===== src/rtl/jgate_pkg.sv =====
// jgate_pkg: shared types for the jgate gate datapath.
//   op_t : 2-bit operation select (AND, OR, NOT of a, NAND).
package jgate_pkg;

    typedef enum logic [1:0] {
        OP_AND  = 2'd0,
        OP_OR   = 2'd1,
        OP_NOT  = 2'd2,
        OP_NAND = 2'd3
    } op_t;

endpackage


===== src/rtl/jgate_if.sv =====
// jgate_if: operand/result bundle of jgate_unit.
//   in_valid, op, a, b : request side (driven by master)
//   y, out_valid       : registered result (driven by slave)
//   y_all, y_any       : reduce outputs, present only when JGATE_REDUCE_EN is defined
// Modports: master (requester), slave (jgate_unit).
interface jgate_if #(
    parameter int unsigned WIDTH = 8
);
    import jgate_pkg::*;

    logic             in_valid;
    op_t              op;
    logic [WIDTH-1:0] a;
    logic [WIDTH-1:0] b;
    logic [WIDTH-1:0] y;
    logic             out_valid;
`ifdef JGATE_REDUCE_EN
    logic             y_all;
    logic             y_any;
`endif

    modport master (
        output in_valid,
        output op,
        output a,
        output b,
        input  y,
`ifdef JGATE_REDUCE_EN
        input  y_all,
        input  y_any,
`endif
        input  out_valid
    );

    modport slave (
        input  in_valid,
        input  op,
        input  a,
        input  b,
        output y,
`ifdef JGATE_REDUCE_EN
        output y_all,
        output y_any,
`endif
        output out_valid
    );

endinterface


===== src/rtl/jand.sv =====
// jand: primitive 2-input AND gate.
//   a, b : inputs
//   c    : a & b
module jand (
    input  logic a,
    input  logic b,
    output logic c
);

    assign c = a & b;

endmodule


===== src/rtl/jgate_bit.sv =====
// jgate_bit: one bit slice of the gate datapath.
//   a, b : operand bits (b unused for NOT)
//   op   : operation select
//   d    : combinational result bit, f(op, a, b)
module jgate_bit
    import jgate_pkg::*;
(
    input  logic a,
    input  logic b,
    input  op_t  op,
    output logic d
);

    logic and_c;
    logic or_c;
    logic not_a;
    logic nand_c;

    jand u_and (
        .a (a),
        .b (b),
        .c (and_c)
    );

    jor u_or (
        .a (a),
        .b (b),
        .c (or_c)
    );

    jnot u_not_a (
        .a (a),
        .b (not_a)
    );

    jnot u_nand (
        .a (and_c),
        .b (nand_c)
    );

    always_comb begin
        d = 1'b0;
        unique case (op)
            OP_AND:  d = and_c;
            OP_OR:   d = or_c;
            OP_NOT:  d = not_a;
            OP_NAND: d = nand_c;
            default: d = 1'b0;
        endcase
    end

endmodule


===== src/rtl/jnot.sv =====
// jnot: primitive inverter.
//   a : input
//   b : ~a
module jnot (
    input  logic a,
    output logic b
);

    assign b = ~a;

endmodule


===== src/rtl/jor.sv =====
// jor: primitive 2-input OR gate.
//   a, b : inputs
//   c    : a | b
module jor (
    input  logic a,
    input  logic b,
    output logic c
);

    assign c = a | b;

endmodule


===== src/rtl/jgate_unit.sv =====
// jgate_unit: registered bitwise gate unit (AND / OR / NOT a / NAND).
//   clk   : clock, all state on posedge
//   reset : synchronous active-high reset
//   bus   : jgate_if slave (in_valid, op, a, b -> y, out_valid [, y_all, y_any])
// Result latency is one cycle; no backpressure.
// Build option: JGATE_REDUCE_EN adds registered AND/OR reductions of y (y_all, y_any).
module jgate_unit
    import jgate_pkg::*;
#(
    parameter int unsigned WIDTH = 8
) (
    input  logic   clk,
    input  logic   reset,
    jgate_if.slave bus
);

    logic [WIDTH-1:0] y_d;
    logic [WIDTH-1:0] y_q;
    logic             out_valid_q;

    for (genvar i = 0; i < WIDTH; i++) begin : g_bit
        jgate_bit u_bit (
            .a  (bus.a[i]),
            .b  (bus.b[i]),
            .op (bus.op),
            .d  (y_d[i])
        );
    end

`ifdef JGATE_REDUCE_EN
    // Reductions are taken from the next y value so they register in the same cycle as y.
    logic [WIDTH-1:0] all_chain;
    logic [WIDTH-1:0] any_chain;
    logic             all_d;
    logic             any_d;
    logic             y_all_q;
    logic             y_any_q;

    assign all_chain[0] = y_d[0];
    assign any_chain[0] = y_d[0];

    for (genvar i = 1; i < WIDTH; i++) begin : g_reduce
        jand u_all (
            .a (all_chain[i-1]),
            .b (y_d[i]),
            .c (all_chain[i])
        );

        jor u_any (
            .a (any_chain[i-1]),
            .b (y_d[i]),
            .c (any_chain[i])
        );
    end

    assign all_d = all_chain[WIDTH-1];
    assign any_d = any_chain[WIDTH-1];

    always_ff @(posedge clk) begin
        if (reset) begin
            y_all_q <= 1'b0;
            y_any_q <= 1'b0;
        end else if (bus.in_valid) begin
            y_all_q <= all_d;
            y_any_q <= any_d;
        end
    end

    assign bus.y_all = y_all_q;
    assign bus.y_any = y_any_q;
`endif

    always_ff @(posedge clk) begin
        if (reset) begin
            y_q         <= '0;
            out_valid_q <= 1'b0;
        end else begin
            if (bus.in_valid) begin
                y_q <= y_d;
            end
            out_valid_q <= bus.in_valid;
        end
    end

    assign bus.y         = y_q;
    assign bus.out_valid = out_valid_q;

endmodule


===== src/flat_wrapper.sv =====
// flat-port wrapper written by rule: the top's interface ports become plain ports
module jgate_unit_flat import jgate_pkg::*;
#(
    parameter int unsigned WIDTH = 8
)
  (clk, reset, bus_in_valid, bus_op, bus_a, bus_b, bus_y, bus_out_valid);
  jgate_if #(.WIDTH(WIDTH)) bus_i ();
  input  logic clk;
  input  logic reset;
  input wire logic [$bits(bus_i.in_valid)-1:0] bus_in_valid;
  input wire logic [$bits(bus_i.op)-1:0] bus_op;
  input wire logic [$bits(bus_i.a)-1:0] bus_a;
  input wire logic [$bits(bus_i.b)-1:0] bus_b;
  output wire logic [$bits(bus_i.y)-1:0] bus_y;
  output wire logic [$bits(bus_i.out_valid)-1:0] bus_out_valid;
  assign bus_i.in_valid = bus_in_valid;
  assign bus_i.op = bus_op;
  assign bus_i.a = bus_a;
  assign bus_i.b = bus_b;
  assign bus_y = bus_i.y;
  assign bus_out_valid = bus_i.out_valid;
  jgate_unit #(.WIDTH(WIDTH)) u_core (.clk(clk), .reset(reset), .bus(bus_i));
endmodule

===== config.mk =====
export PLATFORM = asap7
export DESIGN_NAME = jgate_unit_flat
export DESIGN_NICKNAME = d
export VERILOG_FILES = /design/src/rtl/jgate_pkg.sv /design/src/rtl/jgate_if.sv /design/src/rtl/jand.sv /design/src/rtl/jgate_bit.sv /design/src/rtl/jnot.sv /design/src/rtl/jor.sv /design/src/rtl/jgate_unit.sv /design/src/flat_wrapper.sv
export SDC_FILE = /design/constraint.sdc
export NUM_CORES = 1
export LEC_CHECK = 0
export ABC_CLOCK_PERIOD_IN_PS = 105
export CAP_MARGIN = 5
export CORE_MARGIN = 2
export CORE_UTILIZATION = 50
export CORNER = BC
export CTS_CLUSTER_SIZE = 16
export DETAILED_ROUTE_END_ITERATION = 7
export DONT_BUFFER_PORTS = 1
export GPL_TIMING_DRIVEN = 0
export PLACE_DENSITY = 0.65
export SETUP_SLACK_MARGIN = 5.0
export SLEW_MARGIN = 10
export SYNTH_ARGS = -nofsm -noshare
export SYNTH_HDL_FRONTEND = slang
export SYNTH_SLANG_ARGS = --single-unit

===== constraint.sdc =====
# times in ps, capacitances in fF
create_clock -name clk -period 105 [get_ports clk]
set_input_delay 5.25 -clock clk [delete_from_list [all_inputs] [get_ports clk]]
set_output_delay 5.25 -clock clk [all_outputs]
set_load 3 [all_outputs]

* Yosys cells after proc, flatten, opt, wreduce, memory -nomap -nowiden
Index checks and enable logic that the tools add are counted.
Storage, ports and cells: register bits 9, bits in latches 0, memory bits (writable) 0, ROM bits 0, input bits 21, output and inout port bits 9, memories kept 0
Operators by class: $add $sub $neg 0, multipliers 0, div/mod/pow operators 0, magnitude comparators 0, equality and inequality tests 3, shift operators 0, mux-type cells 8, bitwise operators 32, reductions and logical operators 1
Operator list (number):
- one-hot mux 1 bit (4 select lines) | 8
- NOT 1 bit | 16
- bitwise AND 1 bit | 8
- bitwise OR 1 bit | 8
- == test 2 bit, second input constant | 2
- == test 2 x 1 -> 1 bit, second input constant | 1
- zero test 2 bit | 1

* Depth between registers and ports, before layout
Gate-level depths: netlist of the first run.
depth after elaboration 3, mapped depth 5, mapped depth without buffers 4

* By module
Synthesis of the first run repeated with hierarchy kept, for this count alone.
Second synthesis, totals: cells, all modules 141, area total of the unflattened synthesis 14.784 µm²
By module, submodules not included:
- jgate_unit | times used 1, cells an instance 45, area an instance 5.570 µm²
- jgate_bit | times used 8, cells an instance 8, area an instance 0.685 µm²
- jor | times used 8, cells an instance 1, area an instance 0.175 µm²
- jand | times used 8, cells an instance 1, area an instance 0.146 µm²
- jnot | times used 16, cells an instance 1, area an instance 0.073 µm²

* Worst setup path before layout of the first run
OpenSTA, ideal clock, no wires.
path type input-to-reg, start input port bus_op[0], end register u_core.y_q[1], in the netlist u_core.bus.y[1], arrival time 79.5 ps, data required time 90.5 ps, setup slack 11.0 ps, stages 5, path buffers 1, path through BUFx4f > INVx3 > OA211x2 > OR3x1 > OAI21x1
Between the ends: longest elaborated chain between the ends 2, elaborated cells between the ends (all ways) 5, classes of those cells 3 x eq/ne; 1 x mux; 1 x reduce/logical
Ends and longest elaborated chain:
- from (decl) | RTL line flat_wrapper.sv:11 | input wire logic [$bits(bus_i.op)-1:0] bus_op;
- == test 2 bit (tied with other cells) | RTL line jgate_bit.sv:43 | unique case (op)
- one-hot mux 1 bit (4 select lines) * | RTL line jgate_bit.sv:43
- to (signal assigned) | RTL line jgate_unit.sv:79 | y_q <= y_d;
- to (decl) | RTL line jgate_unit.sv:18 | logic [WIDTH-1:0] y_q;
Every way passes the cells marked *; elsewhere a longest branch is shown, timed or not. A chain may end at the register's enable or synchronous reset.

==> impl_metrics.json, run 1 <==
{
  "finalClockSkew_ps": 0,
  "final_cell_mix": "BUFx2 (23), INVx1 (11), DFFHQNx1 (9)",
  "fmax_ghz": 10.8,
  "clockBufferDepth": 2,
  "grt_pass1_vias": 641,
  "syn_inst": 67,
  "io_pins": 30,
  "setup_viol": 0,
  "worstSetupEndpointType": "flip-flop",
  "synth-xor-area-share_pct": 0,
  "slowest_delay_ps": 35,
  "worstMarginPinSlew_ps": 43.5,
  "row_count": 14,
  "routed_wl_um": 181,
  "cp-startpoint": "u_core.bus.y[0]$_SDFFE_PP0P_",
  "ys_warn_count": 1,
  "chipWidth_um": 8.03,
  "gp_congestion": 0.504,
  "slew_violations": 0,
  "crit_path_top_delay_cell": "DFFHQNx1",
  "cts_root_buf": "BUFx2",
  "crit_path_max_fanout": 2,
  "synthSimpleGateAreaFrac_pct": 18.3,
  "first_iter_violations": 10,
  "hold_path_class": "in -> reg",
  "r2r_cells": 4,
  "hpwl_um": 148,
  "setup_tns_ps": 0,
  "fin_nets": 111,
  "min_from": "bus_b[3]",
  "num_vias": 614,
  "grt_max_degree": 11,
  "slew_headroom_pct": 86.4,
  "chipHeight_um": 8.03,
  "crit_arrival_ps": 115,
  "fill_cells": 88,
  "drive_gt1_share_pct": 46.1,
  "whs_path_depth": 3,
  "syn_to_final_growth_pct": 29.7,
  "synth.avg_cell_area_um2": 0.121,
  "crit_required_ps": 127,
  "peakVddDrop_mv": 7.86,
  "clk_latency_ps": 28,
  "outcome": "complete, no violations",
  "firstDrtPassIters": 4,
  "worstPathCellList": "INVx1 -> OAI21x1 -> AOI21x1 -> BUFx2",
  "pwr_density_cell_mw_per_mm2": 31100,
  "ys_ff_latch": 9,
  "critPathKind": "reg -> reg",
  "clk_pin_slew_worst_paths_ps": 12,
  "core_area_um2": 14.9,
  "crit-reg2reg-launch": "u_core.bus.y[0]$_SDFFE_PP0P_",
  "start_kind": "flip-flop",
  "cts_tree": "built",
  "ant_nets": 0,
  "rsz0062_at_grt": "false",
  "grt_usage_pct": 3.60,
  "synthAdderAreaFrac_pct": 11.3,
  "synth_comb_area_leader": "compound AO/OA/AOI/OAI gates",
  "overflow": 0,
  "syn-num-nets": 88,
  "h-tree-depth": 1,
  "route.detailed.drc": 0,
  "multi_input_area_um2": 4.62,
  "path_buf_inv": 2,
  "seqCellArea_um2": 2.62,
  "finalHoldViolations": 0,
  "final_common_cell": "BUFx2",
  "totalPowerFinal_uw": 328,
  "leakage_uw": 0.00600,
  "min_period_ps": 93.0,
  "whs_ps": 0.518,
  "start_util_pct": 54.6,
  "fin_crit_sh_pct": 88.5,
  "die-area_um2": 64.5,
  "synth_seq_area_share_pct": 32.3,
  "detail_route.wl_per_cell_um": 1.55,
  "max-cap-violations": 0,
  "viasPerCell": 5.25,
  "clock_sinks": 9,
  "port_buffers": 0,
  "netlist_area_um2": 8.14,
  "cts_buffers": 3,
  "cp.depth": 4,
  "grt_pass1_wl_um": 303,
  "yosys.cell_types.count": 16,
  "n_antenna_cell": 0,
  "synth-compound-area-share_pct": 27.2,
  "critical_path.top_delay_family": "flip-flops"
}
==> worst min-delay path, delay by kind of cell <==
| kind | cells | cell delay, ps |
|---|---|---|
| AND/OR/NAND/NOR | 1 | 13 |
| AO/OA/AOI/OAI | 2 | 22 |
==> per-stage QoR <==
| stage | utilization [%] | setup slack (ps) | cells | instance area, um^2 |
|---|---|---|---|---|
| floorplan | - | 11.0 | 67 | 8.14 |
| global placement | 60.1 | 5.53 | 95 | 8.95 |
| detailed placement | 60.1 | 5.43 | 95 | 8.95 |
| CTS | 70.8 | 11.4 | 117 | 10.6 |
| global route | 70.8 | 7.65 | 117 | 10.6 |
| finish | 70.8 | 12.0 | 117 | 10.6 |
==> flip-flops by register name, summed over array words and instances (netlist names) <==
name,flops
u_core.bus.y,8
u_core.bus.out_valid,1
==> where the power goes <==
| group | leakage, uW | switching [uW] | internal, uW | total (uW) |
|---|---|---|---|---|
| clock | 0.000174 | 43.1 | 50.3 | 93.5 |
| combinational | 0.00438 | 42.6 | 43.9 | 86.5 |
| sequential | 0.00145 | 6.88 | 141 | 148 |
==> cells in the mapped netlist, drive strengths merged <==
library cell / n / share of area, %
INV: 12 / 6.8
DFFHQN: 9 / 32
NOR2: 8 / 8.6
OAI21: 8 / 11
MAJ: 7 / 11
OA211: 7 / 10
OR3: 7 / 7.5
BUF: 3 / 4.1
AO21: 2 / 2.2
AOI211: 1 / 2.2
AOI21: 1 / 1.4
NAND2: 1 / 1.1
OR2: 1 / 1.1
==> worst paths after layout <==
| kind | endpoint | slack [ps] |
|---|---|---|
| hold reg to reg | u_core.bus.y[2]$_SDFFE_PP0P_ | 35 |
| setup / recovery | u_core.bus.y[0]$_SDFFE_PP0P_ | 12 |
| setup reg to reg | u_core.bus.y[0]$_SDFFE_PP0P_ | 12 |
| hold / removal | u_core.bus.y[3]$_SDFFE_PP0P_ | 0.5 |
==> routing by layer <==
layer | vias up | GRT usage [%] | wire [um]
M1 | 270 | - | -
M2 | 286 | 6.81 | 57
M3 | 43 | 5.49 | 66
M4 | 15 | 2.54 | 36
M5 | 0 | 3.26 | 20
M6 | 0 | 0 | 0
M7 | - | 0 | 0
==> timing repair <==
| item | 4_1_cts | 5_1_grt |
|---|---|---|
| endpoints found under the hold margin | 9 | 0 |
| gates resized for setup | 0 | 0 |
| setup endpoints to repair | 0 | 0 |
| hold buffers | 18 | 0 |
| setup buffers | 0 | 0 |
==> cells by family after synthesis <==
kind of cell	after synthesis
AOI/OAI and AO/OA	19
buffers and inverters	15
DFF	9
adders and majority gates	7
and+or+nand+nor	17
==> area by class of cell <==
cell class,instances,share of cell area (%)
plain buffers,3,3.18
clock buffers,4,2.76
inverters,12,5.25
multi-input cells,43,43.8
flip-flops and latches,9,24.9
well taps,28,7.73
repair buffers,18,12.4
Power figures use the tool's default switching activity.
==> run 2: changes to the inputs <==
Settings changed: GPL_TIMING_DRIVEN 0 to unset, RECOVER_POWER set to 50.
==> impl_metrics.json, run 2 (synthesized netlist as in run 1, its figures left out) <==
{
  "outcome": "complete, no violations",
  "crit_arrival_ps": 90,
  "row_count": 14,
  "cts_buffers": 3,
  "drive_gt1_share_pct": 44.8,
  "route.detailed.drc": 0,
  "slew_violations": 0,
  "p_seq_share_pct": 45.7,
  "port_buffers": 0,
  "die-area_um2": 64.5,
  "chipWidth_um": 8.03,
  "clock_sinks": 9,
  "largest_reg_flops": 8,
  "pwr_density_cell_mw_per_mm2": 31400,
  "io_pins": 30,
  "p_clk_share_pct": 28.9,
  "post-cts-setup-buffers": 0,
  "syn_to_final_growth_pct": 26.7,
  "grt_pass1_wl_um": 270,
  "grt_max_degree": 13,
  "overflow": 0,
  "finish.utilization_pct": 69.2,
  "worstPathCellList": "INVx1 -> BUFx3",
  "chipHeight_um": 8.03,
  "start_util_pct": 54.6,
  "core_area_um2": 14.9,
  "dpl-instance-area_um2": 8.70,
  "ant_nets": 0,
  "hpwl_um": 144,
  "finalInstanceArea_um2": 10.3,
  "sw_frac_of_total_pct": 27.9,
  "cts_root_buf": "BUFx2",
  "firstDrtPassIters": 4,
  "peakVddDrop_mv": 6.13,
  "slowest_delay_ps": 36,
  "final_common_cell": "BUFx2",
  "slew_headroom_pct": 87.2,
  "crit_path_max_fanout": 2,
  "fmax_ghz": 10.5,
  "worstSetupEndpointType": "primary output",
  "setup_slack_ps": 9.32,
  "crit_required_ps": 100,
  "viasPerCell": 5.30,
  "clk_latency_ps": 28,
  "rsz0062_at_grt": "false",
  "n_antenna_cell": 0,
  "cts_tree": "built",
  "critPathKind": "reg -> out",
  "hold_path_class": "in -> reg",
  "setup_viol": 0,
  "pwr-share-comb_pct": 25.5,
  "p_sw_uw": 90.1,
  "start_kind": "flip-flop",
  "num_vias": 609,
  "fin_nets": 109,
  "leakage_uw": 0.00582,
  "grt_usage_pct": 3.22,
  "clk_pin_slew_worst_paths_ps": 13,
  "finalHoldViolations": 0,
  "min_period_ps": 95.7,
  "worstMarginPinSlew_ps": 40.9,
  "h-tree-depth": 1,
  "routed_wl_um": 165,
  "dp_worst_setup_slack_ps": 22.0,
  "internal-power_uw": 233,
  "clockBufferDepth": 2,
  "finalClockSkew_ps": 0,
  "detail_route.wl_per_cell_um": 1.43,
  "max-cap-violations": 0,
  "grt_pass1_vias": 594,
  "setup_tns_ps": 0,
  "final_cell_mix": "BUFx2 (22), INVx1 (11), DFFHQNx1 (9)",
  "crit_path_top_delay_cell": "DFFHQNx1",
  "fin_crit_sh_pct": 91.1,
  "first_iter_violations": 11,
  "gp_congestion": 0.497
}
## run 2: changes by cell type in the layout (fill, tap and decap cells not counted)
cell / previous run / this run
BUFx3: 0 / 1
BUFx2: 23 / 22
BUFx4f: 1 / 0
BUFx6f: 1 / 0
## run 2: power groups by stage
stage               sequential [uW]  clock [uW]  combinational (uW)
detailed placement              152           0                64.1
global route                    148        97.4                86.7
floorplan                       151           0                67.3
CTS                             148        94.1                83.5
finish                          148        93.4                82.5
global placement                152           0                63.9
## run 2: metrics by stage
stage,hold slack (ps),std cells,total power [uW]
floorplan,1.06,67,218
finish,1.32,115,324
global placement,1.60,93,215
detailed placement,1.75,93,216
CTS,1.02,115,326
global route,1.97,115,333
## run 2: worst paths after layout
path,start,end,slack [ps],cells past startpoint
setup / recovery,u_core.bus.y[0]$_SDFFE_PP0P_,bus_y[0],9,2
hold / removal,bus_op[1],u_core.bus.y[0]$_SDFFE_PP0P_,1,4
setup reg to reg,u_core.bus.y[0]$_SDFFE_PP0P_,u_core.bus.y[0]$_SDFFE_PP0P_,22,4
hold reg to reg,u_core.bus.y[1]$_SDFFE_PP0P_,u_core.bus.y[1]$_SDFFE_PP0P_,35,1
## run 2: area by class of cell
cell class / count / area [um^2]
clock buffers: 4 / 0.292
well taps: 28 / 0.816
repair buffers: 19 / 1.40
inverters: 12 / 0.554
flip-flops and latches: 9 / 2.62
multi-input cells: 43 / 4.62
fillers: 95 / 4.59
## run 2: timing repair
item	CTS	global route
hold endpoints to repair	9	0
hold buffers	18	0
endpoints found under the setup margin	0	0
resized for setup	0	0
## run 2: worst max-delay path: cells and delay by family, from the launching register on
kind	cells	cell delay, ps
flops	1	36
buf+inv	2	26
## run 2: metal layers
layer / routed length [um] / global-route usage, % / vias up
M7: 0 / 0 / -
M6: 0 / 0 / 0
M5: 18 / 2.82 / 0
M4: 31 / 2.72 / 11
M3: 52 / 4.65 / 46
M2: 62 / 6.11 / 286
M1: - / - / 266
==> run 3: changes to the inputs <==
Settings changed: CORE_UTILIZATION 50 to 35, PLACE_DENSITY 0.65 to 0.48.
==> impl_metrics.json, run 3 (synthesized netlist as in run 1, its figures left out) <==
{
  "first_iter_violations": 19,
  "whs_ps": 1.05,
  "h-tree-depth": 1,
  "grt_pass1_vias": 670,
  "cts_root_buf": "BUFx2",
  "leakage_uw": 0.00582,
  "start_kind": "flip-flop",
  "dp_worst_setup_slack_ps": 20.2,
  "crit_arrival_ps": 91,
  "wl_m4_um": 28,
  "routed_wl_um": 195,
  "chipHeight_um": 8.82,
  "chipWidth_um": 8.82,
  "detail_route.wl_per_cell_um": 1.61,
  "hpwl_um": 157,
  "finalHoldViolations": 0,
  "slew_headroom_pct": 86.0,
  "gp_congestion": 0.491,
  "post_cts_resized": 0,
  "hold_path_class": "in -> reg",
  "final_cell_mix": "BUFx2 (22), INVx1 (11), DFFHQNx1 (9)",
  "final_common_cell": "BUFx2",
  "n_antenna_cell": 0,
  "totalPowerFinal_uw": 329,
  "critPathKind": "reg -> out",
  "clock_sinks": 9,
  "route.detailed.drc": 0,
  "crit_required_ps": 100,
  "firstDrtPassIters": 2,
  "ant_nets": 0,
  "setup_viol": 0,
  "setup_tns_ps": 0,
  "outcome": "complete, no violations",
  "max-cap-violations": 0,
  "r2r_slack_ps": 22,
  "finalClockSkew_ps": 0,
  "grt_max_degree": 15,
  "overflow": 0,
  "fin_crit_sh_pct": 91.5,
  "viasPerCell": 5.35,
  "peakVddDrop_mv": 10.8,
  "fmax_ghz": 10.4,
  "port_buffers": 0,
  "grt_usage_pct": 3.12,
  "start_util_pct": 37.3,
  "row_count": 17,
  "die-area_um2": 77.8,
  "m2_length_um": 63,
  "clockBufferDepth": 2,
  "slew_violations": 0,
  "fin_nets": 109,
  "clk_latency_ps": 28,
  "fill_cells": 129,
  "worstMarginPinSlew_ps": 44.7,
  "wl_m3_um": 79,
  "cts_buffers": 3,
  "crit_path_max_fanout": 2,
  "min_period_ps": 96.1,
  "io_pins": 30,
  "core_area_um2": 21.8,
  "rsz0062_at_grt": "false",
  "clk_pin_slew_worst_paths_ps": 13,
  "drive_gt1_share_pct": 44.8,
  "num_vias": 647,
  "cts_tree": "built",
  "grt_pass1_wl_um": 303,
  "setup_slack_ps": 8.91,
  "pwr_density_cell_mw_per_mm2": 31400,
  "largest_reg_flops": 8,
  "syn_to_final_growth_pct": 28.8,
  "worstSetupEndpointType": "primary output"
}
## run 3: cell counts in the layout (fill, tap and decap cells not counted)
No cell type changed its count.
## run 3: area by class of cell
class	instances	area [um^2]	area share, %
clock buffer	4	0.292	2.78
inverter	12	0.554	5.29
timing repair buffer	19	1.40	13.4
multi-input combinational	43	4.62	44.1
tap	34	0.991	9.46
sequential	9	2.62	25.0
## run 3: layer usage
metal  track usage (%)  vias to the layer above  part of all wire (%)
M7                   0                        -                     0
M5                2.34                        0                    12
M2                5.13                      315                    32
M1                   -                      266                     -
M6                   0                        0                     0
M3                5.46                       46                    41
M4                2.67                       20                    14
## run 3: power by group
group	total, uW	switching, uW	internal (uW)
combinational	83.6	41.6	42.0
clock	98.2	47.7	50.4
sequential	148	6.74	141
total	329	96.0	233
## run 3: metrics by stage
| stage | cells | area (um^2) | utilization (%) |
|---|---|---|---|
| floorplan | 67 | 8.14 | - |
| global placement | 99 | 8.88 | 40.7 |
| detailed placement | 99 | 8.88 | 40.7 |
| CTS | 121 | 10.5 | 48.1 |
| global route | 121 | 10.5 | 48.1 |
| finish | 121 | 10.5 | 48.1 |
## run 3: final timing paths
path / start / to / cells after the start
max reg2reg: u_core.bus.y[0]$_SDFFE_PP0P_ / u_core.bus.y[0]$_SDFFE_PP0P_ / 4
min: bus_op[1] / u_core.bus.y[0]$_SDFFE_PP0P_ / 4
max: u_core.bus.y[0]$_SDFFE_PP0P_ / bus_y[0] / 2
min reg2reg: u_core.bus.y[4]$_SDFFE_PP0P_ / u_core.bus.y[4]$_SDFFE_PP0P_ / 1
## run 3: worst max-delay path, stage by stage, from the launching register on
cell and delay [ps]:
DFFHQNx1 36, INVx1 9, BUFx3 16
## run 3: timing repair
| action | CTS | global route |
|---|---|---|
| hold buffers | 18 | 0 |
| setup endpoints to repair | 0 | 0 |
| endpoints found under the hold margin | 9 | 0 |
| setup buffers | 0 | 0 |
